<file path="src/rtl/adxl345_iic_master.sv">
// adxl345_iic_master: I2C initiator for ADXL345-style register bursts
// (write burst, or read burst with repeated start) on an open-drain bus.
// Optional build macro IIC_CLOCK_STRETCH_EN: wait for SCL to read high
// after releasing it before moving past that quarter.
`timescale 1ns/1ps
module adxl345_iic_master #(
  parameter int QUARTER_DIV = 250,
  parameter int MAX_BURST   = 64
) (
  input  logic                         clk,
  input  logic                         reset,
  input  logic                         cmd_valid,
  output logic                         cmd_ready,
  input  logic                         cmd_rnw,
  input  logic [6:0]                   cmd_dev_addr,
  input  logic [7:0]                   cmd_reg_addr,
  input  logic [$clog2(MAX_BURST)-1:0] cmd_len,
  input  logic [7:0]                   wdata,
  input  logic                         wdata_valid,
  output logic                         wdata_ready,
  output logic [7:0]                   rdata,
  output logic                         rdata_valid,
  output logic                         done,
  output logic                         nack_err,
  output logic                         busy,
  input  logic                         IIC_SCL_I,
  input  logic                         IIC_SDA_I,
  output logic                         IIC_SCL_O,
  output logic                         IIC_SDA_O
);
  localparam int LW = $clog2(MAX_BURST);
  localparam int QW = (QUARTER_DIV > 1) ? $clog2(QUARTER_DIV) : 1;
  localparam logic [QW-1:0] QLAST = QW'(QUARTER_DIV - 1);

  typedef enum logic [3:0] {
    S_IDLE, S_START, S_ADDR_W, S_ACK1, S_REG, S_ACK2, S_WDATA, S_WACK,
    S_RESTART, S_ADDR_R, S_ACK3, S_RDATA, S_MACK, S_STOP
  } state_t;

  state_t        state_q, state_d;
  logic [1:0]    ph_q, ph_d;
  logic [QW-1:0] qcnt_q, qcnt_d;
  logic [2:0]    bit_q, bit_d;
  logic [LW-1:0] cnt_q, cnt_d;
  logic          ack_q, ack_d;
  logic          nack_q, nack_d;
  logic          scl_q, scl_d, sda_q, sda_d;
  logic [7:0]    tx_q, tx_d, rx_q, rx_d;
  logic [6:0]    dev_q;
  logic [7:0]    reg_q;
  logic [LW-1:0] len_q;
  logic          rnw_q;
  logic          load_cmd, hold, starve, tick, last_byte;

`ifndef IIC_CLOCK_STRETCH_EN
  logic unused_scl_i;
  assign unused_scl_i = IIC_SCL_I;
`endif

  assign cmd_ready = (state_q == S_IDLE) && !reset;
  assign busy      = (state_q != S_IDLE);
  assign rdata     = rx_q;
  assign IIC_SCL_O = scl_q;
  assign IIC_SDA_O = sda_q;

  // Next-state logic: ph_q names the action taken at the end of the current quarter
  always_comb begin
    state_d = state_q; ph_d = ph_q; qcnt_d = qcnt_q; bit_d = bit_q; cnt_d = cnt_q;
    ack_d = ack_q; nack_d = nack_q; scl_d = scl_q; sda_d = sda_q;
    tx_d = tx_q; rx_d = rx_q; load_cmd = 1'b0;
    wdata_ready = 1'b0; rdata_valid = 1'b0; done = 1'b0; nack_err = 1'b0;
    hold = 1'b0;
`ifdef IIC_CLOCK_STRETCH_EN
    hold = (state_q != S_IDLE) && (ph_q == 2'd2) && !IIC_SCL_I;
`endif
    starve    = (state_q == S_WDATA) && (ph_q == 2'd0) && (bit_q == 3'd0) && !wdata_valid;
    last_byte = (cnt_q == len_q);
    tick      = (state_q != S_IDLE) && (qcnt_q == QLAST) && !hold && !starve;

    if (state_q == S_IDLE)   qcnt_d = '0;
    else if (qcnt_q != QLAST) qcnt_d = qcnt_q + QW'(1);
    else if (tick)           qcnt_d = '0;

    if (state_q == S_IDLE) begin
      if (cmd_valid) begin
        load_cmd = 1'b1; state_d = S_START; ph_d = 2'd0; bit_d = 3'd0;
        cnt_d = '0; nack_d = 1'b0; tx_d = {cmd_dev_addr, 1'b0};
      end
    end else if (tick) begin
      ph_d = ph_q + 2'd1;
      case (ph_q)
        2'd0: begin // SCL low: place the next SDA value
          case (state_q)
            S_RESTART: sda_d = 1'b1;
            S_STOP:    sda_d = 1'b0;
            S_ACK1, S_ACK2, S_ACK3, S_WACK, S_RDATA: sda_d = 1'b1;
            S_MACK:    sda_d = last_byte;
            S_WDATA: begin
              if (bit_q == 3'd0) begin
                wdata_ready = 1'b1; tx_d = wdata; sda_d = wdata[7];
              end else begin
                sda_d = tx_q[7];
              end
            end
            S_ADDR_W, S_REG, S_ADDR_R: sda_d = tx_q[7];
            default: ;
          endcase
        end
        2'd1: begin // START pulls SDA under high SCL, everything else raises SCL
          if (state_q == S_START) sda_d = 1'b0;
          else                    scl_d = 1'b1;
        end
        2'd2: begin // SCL high: sample, or form Sr / STOP edges
          case (state_q)
            S_RESTART: sda_d = 1'b0;
            S_STOP:    sda_d = 1'b1;
            S_RDATA:   rx_d  = {rx_q[6:0], IIC_SDA_I};
            S_ACK1, S_ACK2, S_ACK3, S_WACK: ack_d = IIC_SDA_I;
            default: ;
          endcase
        end
        default: begin // SCL falls, advance bit / state
          if (state_q == S_STOP) begin
            done = 1'b1; nack_err = nack_q; state_d = S_IDLE;
          end else begin
            scl_d = 1'b0;
            case (state_q)
              S_START:   state_d = S_ADDR_W;
              S_RESTART: begin tx_d = {dev_q, 1'b1}; state_d = S_ADDR_R; end
              S_ADDR_W, S_REG, S_WDATA, S_ADDR_R: begin
                tx_d = {tx_q[6:0], 1'b0};
                bit_d = bit_q + 3'd1;
                if (bit_q == 3'd7) begin
                  case (state_q)
                    S_ADDR_W: state_d = S_ACK1;
                    S_REG:    state_d = S_ACK2;
                    S_WDATA:  state_d = S_WACK;
                    default:  state_d = S_ACK3;
                  endcase
                end
              end
              S_RDATA: begin
                bit_d = bit_q + 3'd1;
                if (bit_q == 3'd7) begin rdata_valid = 1'b1; state_d = S_MACK; end
              end
              S_ACK1, S_ACK2, S_ACK3, S_WACK: begin
                if (ack_q) begin
                  nack_d = 1'b1; state_d = S_STOP;
                end else begin
                  case (state_q)
                    S_ACK1:  begin tx_d = reg_q; state_d = S_REG; end
                    S_ACK2:  state_d = rnw_q ? S_RESTART : S_WDATA;
                    S_ACK3:  state_d = S_RDATA;
                    default: begin
                      if (last_byte) state_d = S_STOP;
                      else begin cnt_d = cnt_q + LW'(1); state_d = S_WDATA; end
                    end
                  endcase
                end
              end
              S_MACK: begin
                if (last_byte) state_d = S_STOP;
                else begin cnt_d = cnt_q + LW'(1); state_d = S_RDATA; end
              end
              default: ;
            endcase
          end
        end
      endcase
    end

    if (reset) begin
      wdata_ready = 1'b0; rdata_valid = 1'b0; done = 1'b0; nack_err = 1'b0;
    end
  end

  // Control and bus-line registers; reset aborts and releases both lines
  always_ff @(posedge clk) begin
    if (reset) begin
      state_q <= S_IDLE; ph_q <= 2'd0; qcnt_q <= '0; bit_q <= 3'd0; cnt_q <= '0;
      ack_q <= 1'b0; nack_q <= 1'b0; scl_q <= 1'b1; sda_q <= 1'b1; rx_q <= 8'h00;
    end else begin
      state_q <= state_d; ph_q <= ph_d; qcnt_q <= qcnt_d; bit_q <= bit_d; cnt_q <= cnt_d;
      ack_q <= ack_d; nack_q <= nack_d; scl_q <= scl_d; sda_q <= sda_d; rx_q <= rx_d;
    end
  end

  // Command fields and transmit shifter
  always_ff @(posedge clk) begin
    tx_q <= tx_d;
    if (load_cmd) begin
      dev_q <= cmd_dev_addr; reg_q <= cmd_reg_addr; len_q <= cmd_len; rnw_q <= cmd_rnw;
    end
  end
endmodule

</file>
<file path="config.mk">
export PLATFORM = ihp-sg13g2
export DESIGN_NAME = adxl345_iic_master
export DESIGN_NICKNAME = d
export VERILOG_FILES = /design/src/rtl/adxl345_iic_master.sv
export SDC_FILE = /design/constraint.sdc
export NUM_CORES = 1
export LEC_CHECK = 0
export BUFFER_PORTS_ARGS = -buffer_cell sg13g2_buf_2
export CORE_MARGIN = 22
export CORE_UTILIZATION = 55
export CTS_BUF_LIST = sg13g2_buf_4 sg13g2_buf_8
export CTS_CLUSTER_DIAMETER = 40
export DETAILED_ROUTE_END_ITERATION = 10
export PLACE_DENSITY = 0.86
export SLEW_MARGIN = 20
export SYNTH_ARGS = -nofsm -noshare
export SYNTH_HDL_FRONTEND = slang
export SYNTH_SLANG_ARGS = --single-unit
export TNS_END_PERCENT = 30
</file>
<file path="constraint.sdc">
create_clock -name clk -period 3.21 [get_ports clk]
set_clock_uncertainty 0.15 [all_clocks]
set_input_delay 0.4815 -clock clk [delete_from_list [all_inputs] [get_ports clk]]
set_output_delay 0.4815 -clock clk [all_outputs]
set_load 0.01 [all_outputs]
</file>
== Word-level counts from Yosys, hierarchy flattened ==
Cells that the tools add are included.

* Word-level logic and storage cells: 184
* Input port bits: 36
* Output and inout port bits: 16
* Register bits: 65

* Equality and inequality tests: 37
* Bitwise logic cells: 2
* Mux-type cells: 84
* Reduce and logical (&&, ||, !) cells: 42
* $add $sub $neg: 4

{| class="wikitable"
|+ Operators with widths
! kind !! count
|-
| $mux 8 || 10
|-
| $mux 6 || 8
|-
| $mux 4 || 10
|-
| $mux 1 || 36
|-
| $eq 4x4->1 const B || 6
|-
| $pmux 4 s3 || 2
|-
| $pmux 4 s6 || 1
|-
| $pmux 8 s3 || 1
|-
| $mux 3 || 7
|-
| $reduce_and 6->1 || 3
|-
| $eq 4x3->1 const B || 4
|-
| $ne 4x4->1 const B || 4
|-
| $pmux 8 s2 || 1
|-
| $ne 3x3->1 const B || 4
|-
| $pmux 6 s2 || 1
|-
| $reduce_and 5->1 || 2
|-
| $reduce_bool 2->1 || 5
|-
| $reduce_and 9->1 || 1
|-
| $reduce_or 3->1 || 3
|-
| $add 8x1->8 const B || 1
|-
| $eq 4x2->1 const B || 2
|-
| $eq 8x8->1 const B || 1
|-
| $ne 2x2->1 const B || 4
|-
| $ne 8x8->1 const B || 1
|-
| 32 further kinds || 51
|}

== Depth between registers and ports, before layout ==
Gate-level depths: netlist (run 1).

* Word-level depth: 9
* Mapped depth: 9
* Depth with buffers taken out: 7

== Worst setup path before layout (run 1) ==
OpenSTA, ideal clock, no wires.

* Path kind: in2out
* From: in reset
* To: out rdata_valid
* Stages: 4
* Path slack: 1,557 ps
* Required time: 2,579 ps
* Data arrival time: 1,021 ps
* Buffers on the path: 1
* Cells stage by stage: buf_1 nand3b_1 or4_1 nor3_1

* Word-level cells in the longest chain between the ends: 1

{| class="wikitable"
|+ RTL lines
! what !! line !! source
|-
| start: declaration || 11 || <nowiki>input logic reset,</nowiki>
|-
| $mux 1 || 172 || <nowiki>if (reset) begin</nowiki>
|-
| end: declaration || 22 || <nowiki>output logic rdata_valid,</nowiki>
|}

No other way between the ends.

== Final worst setup path (run 1) ==
* From: reg state_q[3]
* To: out nack_err

* Word-level cells in the longest chain between the ends: 9
* Elaborated cells on any way between the ends: 15
* Those cells by class: 2 x eq/ne; 5 x mux; 8 x reduce/logical

{| class="wikitable"
|+ RTL lines
! what !! line !! source
|-
| start: declaration || 40 || <nowiki>state_t state_q, state_d;</nowiki>
|-
| start signal: assignment || 183 || <nowiki>state_q <= state_d; ph_q <= ph_d; qcnt_q <= qcnt_d; bit_q <= bit_d; cnt_q <= cnt_d;</nowiki>
|-
| $eq 4x3->1 || 76 || <nowiki>starve = (state_q == S_WDATA) && (ph_q == 2'd0) && (bit_q == 3'd0) && !wdata_valid;</nowiki>
|-
| $logic_and 1x1->1 (3 in series) || 76 ||
|-
| $logic_not 1->1 || 78 || <nowiki>tick = (state_q != S_IDLE) && (qcnt_q == QLAST) && !hold && !starve;</nowiki>
|-
| $logic_and 1x1->1 || 78 ||
|-
| $mux 1 || 89 || <nowiki>end else if (tick) begin</nowiki>
|-
| $mux 1 (*) || 84 || <nowiki>if (state_q == S_IDLE) begin</nowiki>
|-
| $mux 1 (*) || 172 ||
|-
| end: declaration || 24 || <nowiki>output logic nack_err,</nowiki>
|}

Every way passes the cells marked *; elsewhere a longest branch is shown, timed or not.

==> results of run 1 <==
## flip-flops by register name (all words and copies together) (netlist names), 2 cells and up
register / cells
state_q: 4
reg_q: 8
dev_q: 7
ph_q: 2
tx_q: 8
cnt_q: 6
rdata: 8
qcnt_q: 8
len_q: 6
bit_q: 3
## path summary, 6_finish.rpt
check	from	to	slack, ns	cells after the start
worst max-delay path	state_q[3]	nack_err	1.00	5
worst min-delay path	dev_q[2]	dev_q[2]	0.14	2
worst max register to register	state_q[2]	tx_q[1]	1.10	6
worst min register to register	dev_q[2]	dev_q[2]	0.14	2
## metal layers
| layer | wire length (um) | part of all wire | track usage | vias to the layer above |
|---|---|---|---|---|
| Metal1 | - | - | - | 1823 |
| Metal2 | 7210 | 0.52 | 0.198 | 1616 |
| Metal3 | 5730 | 0.41 | 0.111 | 161 |
| Metal4 | 909 | 0.066 | 0.00466 | 2 |
| Metal5 | 19 | 0.0014 | 0 | - |
## synthesized netlist by cell type (11+ instances only)
master	number	area [um2]
nor2_1	32	232
nor3_1	18	163
nand2b_1	12	109
nor2b_1	21	191
a221oi_1	22	319
mux2_1	39	708
dfrbpq_1	65	3180
buf_1	19	138
nand3_1	15	136
nand2_1	44	319
inv_1	18	98.0
a21oi_1	17	154
o21ai_1	27	245
and2_1	13	118
buf_2	11	99.8
## where the power goes
group	switching, uW	internal (uW)
Clock	242	389
Sequential	86.4	1370
Combinational	371	297
## cells by family after synthesis
group,count (synthesis),synth area share
AOI/OAI and AO/OA,85,0.131
DFF,65,0.442
and+or+nand+nor,193,0.242
muxes,39,0.0981
buffers and inverters,55,0.0631
other,1,0.00101
xor gates and xnor gates,12,0.0242
## metrics by stage
stage | utilization | worst slack, ns
floorplan | - | 1.56
global placement | 0.616 | 1.20
detailed placement | 0.616 | 1.13
CTS | 0.652 | 1.01
global route | 0.652 | 0.856
finish | 0.652 | 1.00
## tightest hold or removal path, stage by stage (launching register included)
cell and delay, ns:
dfrbpq_1 0.18, nand2_1 0.03, o21ai_1 0.04
## cell type report
cell class	instances	area [um2]	area share
clock buffer	17	392	0.0464
multi-input combinational	329	3570	0.422
timing repair buffer	78	657	0.0777
sequential	65	3180	0.377
tie	65	472	0.0558
inverter	18	98.0	0.0116
clock inverter	15	81.6	0.00966
==> run metrics, run 1 <==
status=complete, but fails checks; failing checks=max-fanout violations; min cycle time layout=2.21 ns; max-fanout violation count=1; most frequent cells in the layout=65 x dfrbpq_1, 65 x tiehi, 50 x buf_2; clk root buf=buf_4; Post-layout nets=610; Hold WC Path Type=register to register; fraction of layout cells with a size suffix above 1=0.124; hold-fix buffers at CTS=0; Slew Viols, Final=0; Layout area overhead=17.2%; drt drc=0; LEAKAGE=0.322 uW; clock buffer depth=2; crit-path cells=buf_1 -> nor2b_2 -> nand3_1 -> nor3_1 -> buf_2; CP arrival=1.57 ns; flop and latch count out of synthesis=65; gp weighted congestion=0.521; Tot Pwr=2750 uW; critical path's top delay family=simple AND/OR/NAND/NOR gates; Syn Inst Count=450; CTS tree=built; die height=159 um; Cell Area, Synth=7210 um2; via count=3602; design area=8450 um2; Primary FF master, synth=dfrbpq_1; Post-CTS Setup Bufs=0; Clock transition at path regs=0.03 ns; maximum vdd drop=0.00422 V; Worst Hold Slack=0.135 ns; vias in the first global route=3578; number of buffer and inverter stages on the critical path=2; Peak Freq=453 MHz; initial antenna violation count=0; clock net sink count=65; Die Width=159 um; H-tree Lvls=4; slowest stage cell on the critical path=dfrbpq_1; 1st-pass router iterations=4; core region area=13000 um2; first-pass GRT wire length=22100 um; later-pin clock latency in the skew report=0.33 ns; Setup Crit Path Kind=register to output pin; CP required=2.58 ns; Worst-Margin Slew=0.637 ns; Ant. Diodes=0; Post-DRT Antenna Nets=0; wire per inst=23.6 um; Tap Count=0; endpoints failing hold=0; fill count=668; Via density=6.14; Final Non-Filler Cells=587; Startpoint Class=register; grt ovf=0; final setup vio count=0; row count=30; Boundary Pins=52; largest net degree at the start of global routing=17; Synth cell types=33; Worst setup EP type=output pin; DR iter-0 viols=277; placed cells=555; Cell Pwr Density=326 nW/um2; Total GRT Usage=0.0755; Die ar.=25100 um2; setup TNS=0 ns; Post-DP Area=7980 um2; max incr delay on CP=0.27 ns; RSZ-0062 raised after global routing=no; Resized Gates After CTS=0; fin crit share=0.687; initial core utilization=0.557; YS warnings=1; max cap viols=0; Worst slew margin=0.746; sequential share of the synthesized area=0.442; routed wire length=13900 um; CP Max Fanout=8; Mean Syn Cell Area=16.0 um2; Final HPWL DP=10900 um; Num CTS Buffers=17; Port Buffers=50
Note: power is estimated with default switching activity, not from simulation.
==> run 2, diff against run 1 <==
clock period = 2.2 ns   (was 3.21 ns; I/O delays follow)
==> run 2 against run 1 <==
  * The run still ends with max-fanout violations unresolved
  * First-iteration DRC count decreased by 11%
  * Total power grew 46%
  * Combinational power grew 46%
  * Critical path depth up 1
  * Largest cell class unchanged
==> run metrics, run 2 (synthesis results as in run 1) <==
Tap Count=0 (unchanged); LEAKAGE=0.320 uW (-0.68%); Ant. Diodes=0 (unchanged); maximum vdd drop=0.00460 V (+9.0%); Resized Gates After CTS=0 (unchanged); max cap viols=0 (unchanged); fill count=659 (-1.3%); Port Buffers=50 (unchanged); Post-CTS Setup Bufs=0 (unchanged); routed wire length=13800 um (-0.44%); initial antenna violation count=0 (unchanged); first-pass GRT wire length=22000 um (-0.29%); fin crit share=0.929; Layout area overhead=18.0%; CP Max Fanout=6 (-2); fin util=0.657 (+0.00462); Sequential Power Share=0.528 (about the same); wire per inst=23.2 um (-1.8%); clock net sink count=65 (unchanged); Metal3 WL=5750 um (+0.47%); Worst Hold Slack=0.0408 ns (-0.0944 ns); endpoints failing hold=0 (unchanged); Die ar.=25100 um2 (unchanged); Worst slew margin=0.764 (+0.0183); clock buffer depth=2 (unchanged); core region area=13000 um2 (unchanged); clk root buf=buf_4; clock network fraction of total power=0.230 (about the same); grt ovf=0 (unchanged); status=complete, but fails checks; initial core utilization=0.557 (unchanged); H-tree Lvls=4 (unchanged); CP required=1.72 ns (-0.86 ns); CTS tree=built; drt drc=0 (unchanged); Worst setup EP type=output pin; failing checks=max-fanout violations; most frequent cells in the layout=65 x dfrbpq_1, 65 x tiehi, 51 x buf_2; setup TNS=0 ns (unchanged); Die Width=159 um (unchanged); min cycle time layout=2.04 ns; Slew Viols, Final=0 (unchanged); die height=159 um (unchanged); wire length on Metal2=7050 um (-2.3%); sw frac=0.254 (about the same); max-fanout violation count=1 (unchanged); Total GRT Usage=0.0751 (-0.000427); Num CTS Buffers=17 (unchanged); Internal=3010 uW (+46%); DR iter-0 viols=246 (-11%); hold-fix buffers at CTS=0 (unchanged); gp weighted congestion=0.516 (-0.90%); Post-DRT Antenna Nets=0 (unchanged); Cell Pwr Density=473 nW/um2 (+45%); largest net degree at the start of global routing=17 (unchanged); Psw=1020 uW (+46%); Worst-Margin Slew=0.591 ns (-0.0459 ns); Final HPWL DP=10900 um (-0.69%); row count=30 (unchanged); Via density=6.17 (+0.49%); fraction of layout cells with a size suffix above 1=0.124 (about the same); final setup vio count=0 (unchanged); Peak Freq=489 MHz; later-pin clock latency in the skew report=0.33 ns (about the same); Hold WC Path Type=input pin to register; Boundary Pins=52 (unchanged); Clock transition at path regs=0.03 ns (about the same); 1st-pass router iterations=4 (unchanged); Combinational Power Share=0.242 (about the same); CP arrival=1.56 ns (about the same); vias in the first global route=3621 (+1.2%); Setup Crit Path Kind=register to output pin; Post-layout nets=618 (+1.3%); Startpoint Class=register; RSZ-0062 raised after global routing=no; via count=3669 (+1.9%); Metal4 Wirelength=1010 um (+11%)
==> run 2: final cells by class <==
cell class | instances | area [um2] | area share
flip-flops and latches | 65 | 3180 | 0.374
clock buffers | 17 | 392 | 0.0461
inverters | 18 | 98.0 | 0.0115
multi-input cells | 329 | 3570 | 0.419
clock inverters | 15 | 81.6 | 0.00959
tie cells | 65 | 472 | 0.0554
repair buffers | 86 | 717 | 0.0842
==> run 2: critical path: stages, from the launching register on <==
cell and delay (ns):
dfrbpq_1 0.26, buf_1 0.14, buf_1 0.14, nor2b_2 0.19, nand3_1 0.18, nor3_1 0.19
buf_2 0.13
==> run 2: final timing paths <==
path | from | endpoint | slack, ns | cells after the start
worst max register to register | state_q[2] | rdata[1] | 0.22 | 7
worst min register to register | dev_q[0] | dev_q[0] | 0.14 | 2
worst max-delay path | state_q[3] | nack_err | 0.16 | 6
worst min-delay path | cmd_reg_addr[6] | reg_q[6] | 0.04 | 2
==> run 2: stage by stage <==
step | worst slack, ns | instance area (um2) | std cells | total power, uW
2_1_floorplan | 0.768 | 7680 | 514 | 2860
3_3_place_gp | 0.331 | 8010 | 560 | 3060
3_5_place_dp | 0.237 | 8010 | 560 | 3100
4_1_cts | 0.0711 | 8490 | 592 | 4040
5_1_grt | 0.0505 | 8510 | 595 | 4220
6_report | 0.155 | 8510 | 595 | 4030
==> run 2: power groups by stage <==
stage | Sequential, uW | Clock (uW) | Combinational, uW
6_report | 2130 | 927 | 976
5_1_grt | 2150 | 999 | 1070
4_1_cts | 2130 | 945 | 962
3_5_place_dp | 2140 | 0 | 956
3_3_place_gp | 2130 | 0 | 926
2_1_floorplan | 2090 | 0 | 778
==> run 2: per-layer routing <==
| layer | vias up | track usage | part of all wire |
|---|---|---|---|
| Metal1 | 1842 | - | - |
| Metal2 | 1641 | 0.192 | 0.51 |
| Metal3 | 186 | 0.114 | 0.42 |
| Metal4 | 0 | 0.00412 | 0.073 |
| Metal5 | - | 0 | 0 |
==> run 3, diff against run 2 <==
ABC_AREA = 1   (was unset)
PLACE_DENSITY = 0.87   (was 0.86)
TNS_END_PERCENT = 20   (was 30)
==> run 3 against run 2 <==
  * The run still ends with max-fanout violations unresolved
  * Total power is 14% higher
  * Maximum frequency is 0.64% higher
  * Utilization is 1.3 points higher
  * Critical path type unchanged
  * Highest routed layer is now Metal5
==> run metrics, run 3 <==
status=complete, but fails checks; failing checks=max-fanout violations; DR iter-0 viols=149 (-39%); pre-CTS setup slack=0.458 ns (+0.221 ns); Tap Count=0 (unchanged); grt ovf=0 (unchanged); row count=29 (-3.3%); CP required=1.72 ns (about the same); hold-fix buffers at CTS=0 (unchanged); RSZ-0062 raised after global routing=no; Slew Viols, Final=0 (unchanged); max incr delay on CP=0.29 ns (+0.03 ns); 1st-pass router iterations=4 (unchanged); maximum vdd drop=0.0146 V (+220%); Setup Crit Path Kind=register to output pin; Worst setup EP type=output pin; Port Buffers=50 (unchanged); CP Max Fanout=8 (+2); Post-layout nets=649 (+5.0%); Worst-Margin Slew=0.418 ns (-0.173 ns); first-pass GRT wire length=20800 um (-5.6%); Worst Slack Setup Final=0.168 ns (+0.0131 ns); H-tree Lvls=4 (unchanged); core region area=12300 um2 (-5.0%); Synth cell types=34 (+3.0%); Primary FF master, synth=dfrbpq_1; wire per inst=20.7 um (-11%); Post-DRT Antenna Nets=0 (unchanged); simple-gate portion of the synthesized area=0.290 (+0.0485); Peak Freq=492 MHz (+0.64%); Synth top area share=0.458 (+0.0166); Layout area overhead=18.6%; flop and latch count out of synthesis=65 (unchanged); die height=156 um (-1.3%); CTS tree=built; Yosys top cell by area=dfrbpq_1; Final HPWL DP=10200 um (-5.9%); clock buffer depth=2 (unchanged); sequential share of the synthesized area=0.458 (+0.0166); Boundary Pins=52 (unchanged); gp weighted congestion=0.502 (-2.7%); initial core utilization=0.565 (+0.00782); LEAKAGE=0.298 uW (-7.0%); most instantiated cells after synthesis=99 x nand2_1, 65 x dfrbpq_1, 48 x nor2_1; vias in the first global route=3381 (-6.6%); largest family of logic cells by synthesized area=simple AND/OR/NAND/NOR gates; mux cell area share after synthesis=0.0548 (-0.0433); slowest stage cell on the critical path=dfrbpq_1; Mean Syn Cell Area=14.5 um2 (-9.5%); Worst slew margin=0.833 (+0.0688); setup TNS=0 ns (unchanged); fraction of layout cells with a size suffix above 1=0.192 (+0.0673); Cell Pwr Density=558 nW/um2 (+18%); endpoints failing hold=0 (unchanged); crit-path cells=nor2_2 -> nand2_2 -> inv_2 -> nor2_1 -> inv_1 -> nor4_2 -> buf_2; Die ar.=24500 um2 (-2.6%); Startpoint Class=register; fin crit share=0.924 (-0.00595); YS warnings=1 (unchanged); max-fanout violation count=1 (unchanged); Total GRT Usage=0.0758 (+0.000695); max cap viols=0 (unchanged); largest net degree at the start of global routing=17 (unchanged); Hold WC Path Type=input pin to register; Synth area leaders=dfrbpq_1 46%, nand2_1 10%, mux2_1 5.5%; Num CTS Buffers=17 (unchanged); Syn Inst Count=479 (+6.4%); min cycle time layout=2.03 ns (-0.0131 ns); Via density=5.48 (-11%); Cell Area, Synth=6950 um2 (-3.6%); Die Width=156 um (-1.3%); most frequent cells in the layout=99 x nand2_1, 65 x dfrbpq_1, 65 x tiehi; routed wire length=12900 um (-6.3%); clk root buf=buf_4; CP arrival=1.55 ns (about the same); final setup vio count=0 (unchanged); top-count cell post-synth=nand2_1; Ant. Diodes=0 (unchanged); drt drc=0 (unchanged); Clock transition at path regs=0.03 ns (about the same); placed cells=594 (+6.1%); clock net sink count=65 (unchanged); most common cell after layout, fill and taps aside=nand2_1; later-pin clock latency in the skew report=0.33 ns (about the same); Final Non-Filler Cells=626 (+5.2%); via count=3432 (-6.5%); initial antenna violation count=0 (unchanged); Compound-Gate Fraction of Synth Area=0.113 (-0.0176); xor/xnor cell area share of the yosys netlist=0.00627 (-0.0179); Tot Pwr=4600 uW (+14%)
run 3: per-layer routing:
layer	vias up	routed length (um)	track usage
Metal5	-	11	0
Metal4	3	633	0
Metal3	127	5360	0.113
Metal2	1481	6930	0.201
Metal1	1821	-	-
run 3: kinds of logic (layout without fill, tap and decap cells):
| family | count (synthesis) | after routing |
|---|---|---|
| other | 1 | 65 |
| AOI/OAI and AO/OA | 82 | 82 |
| buffers and inverters | 68 | 151 |
| muxes | 21 | 21 |
| xor gates and xnor gates | 3 | 3 |
| DFF | 65 | 65 |
| and+or+nand+nor | 239 | 239 |
run 3: report_power, final:
group          switching, uW  internal, uW  total [uW]
Combinational            862           568        1430
Clock                    352           568         920
Sequential               164          2080        2250
run 3: metrics by stage:
| step | utilization | area [um2] | hold slack [ns] |
|---|---|---|---|
| after floorplan | - | 7420 | 0.117 |
| after global placement | 0.630 | 7760 | 0.126 |
| after detailed placement | 0.630 | 7760 | 0.132 |
| after CTS | 0.669 | 8240 | 0.00125 |
| after global routing | 0.670 | 8250 | 0.00187 |
| final | 0.670 | 8250 | 0.0148 |
run 3: worst paths after layout:
path,start,end,slack (ns),depth (start not counted)
worst max-delay path,state_q[1],wdata_ready,0.17,7
worst min-delay path,cmd_rnw,rnw_q,0.01,3
worst max register to register,state_q[1],tx_q[0],0.41,9
worst min register to register,tx_q[3],tx_q[3],0.14,2
run 3: worst max-delay path: cells and delay by family, from the launching register on:
family,cells,cell delay (ns)
flip-flops,1,0.29
AND/OR/NAND/NOR,4,0.51
buffers and inverters,3,0.40
run 3: repair_timing:
| action | 4_1_cts | 5_1_grt |
|---|---|---|
| setup buffers | 0 | 0 |
| setup endpoints to repair | 0 | 1 |
| gates resized for setup | 0 | 1 |
run 3: cell type report:
type / count / area [um2]
clock buffers: 17 / 392
clock inverters: 15 / 81.6
fillers: 623 / 4070
inverters: 51 / 296
multi-input cells: 345 / 3240
flip-flops and latches: 65 / 3180
tie cells: 65 / 472
repair buffers: 68 / 584
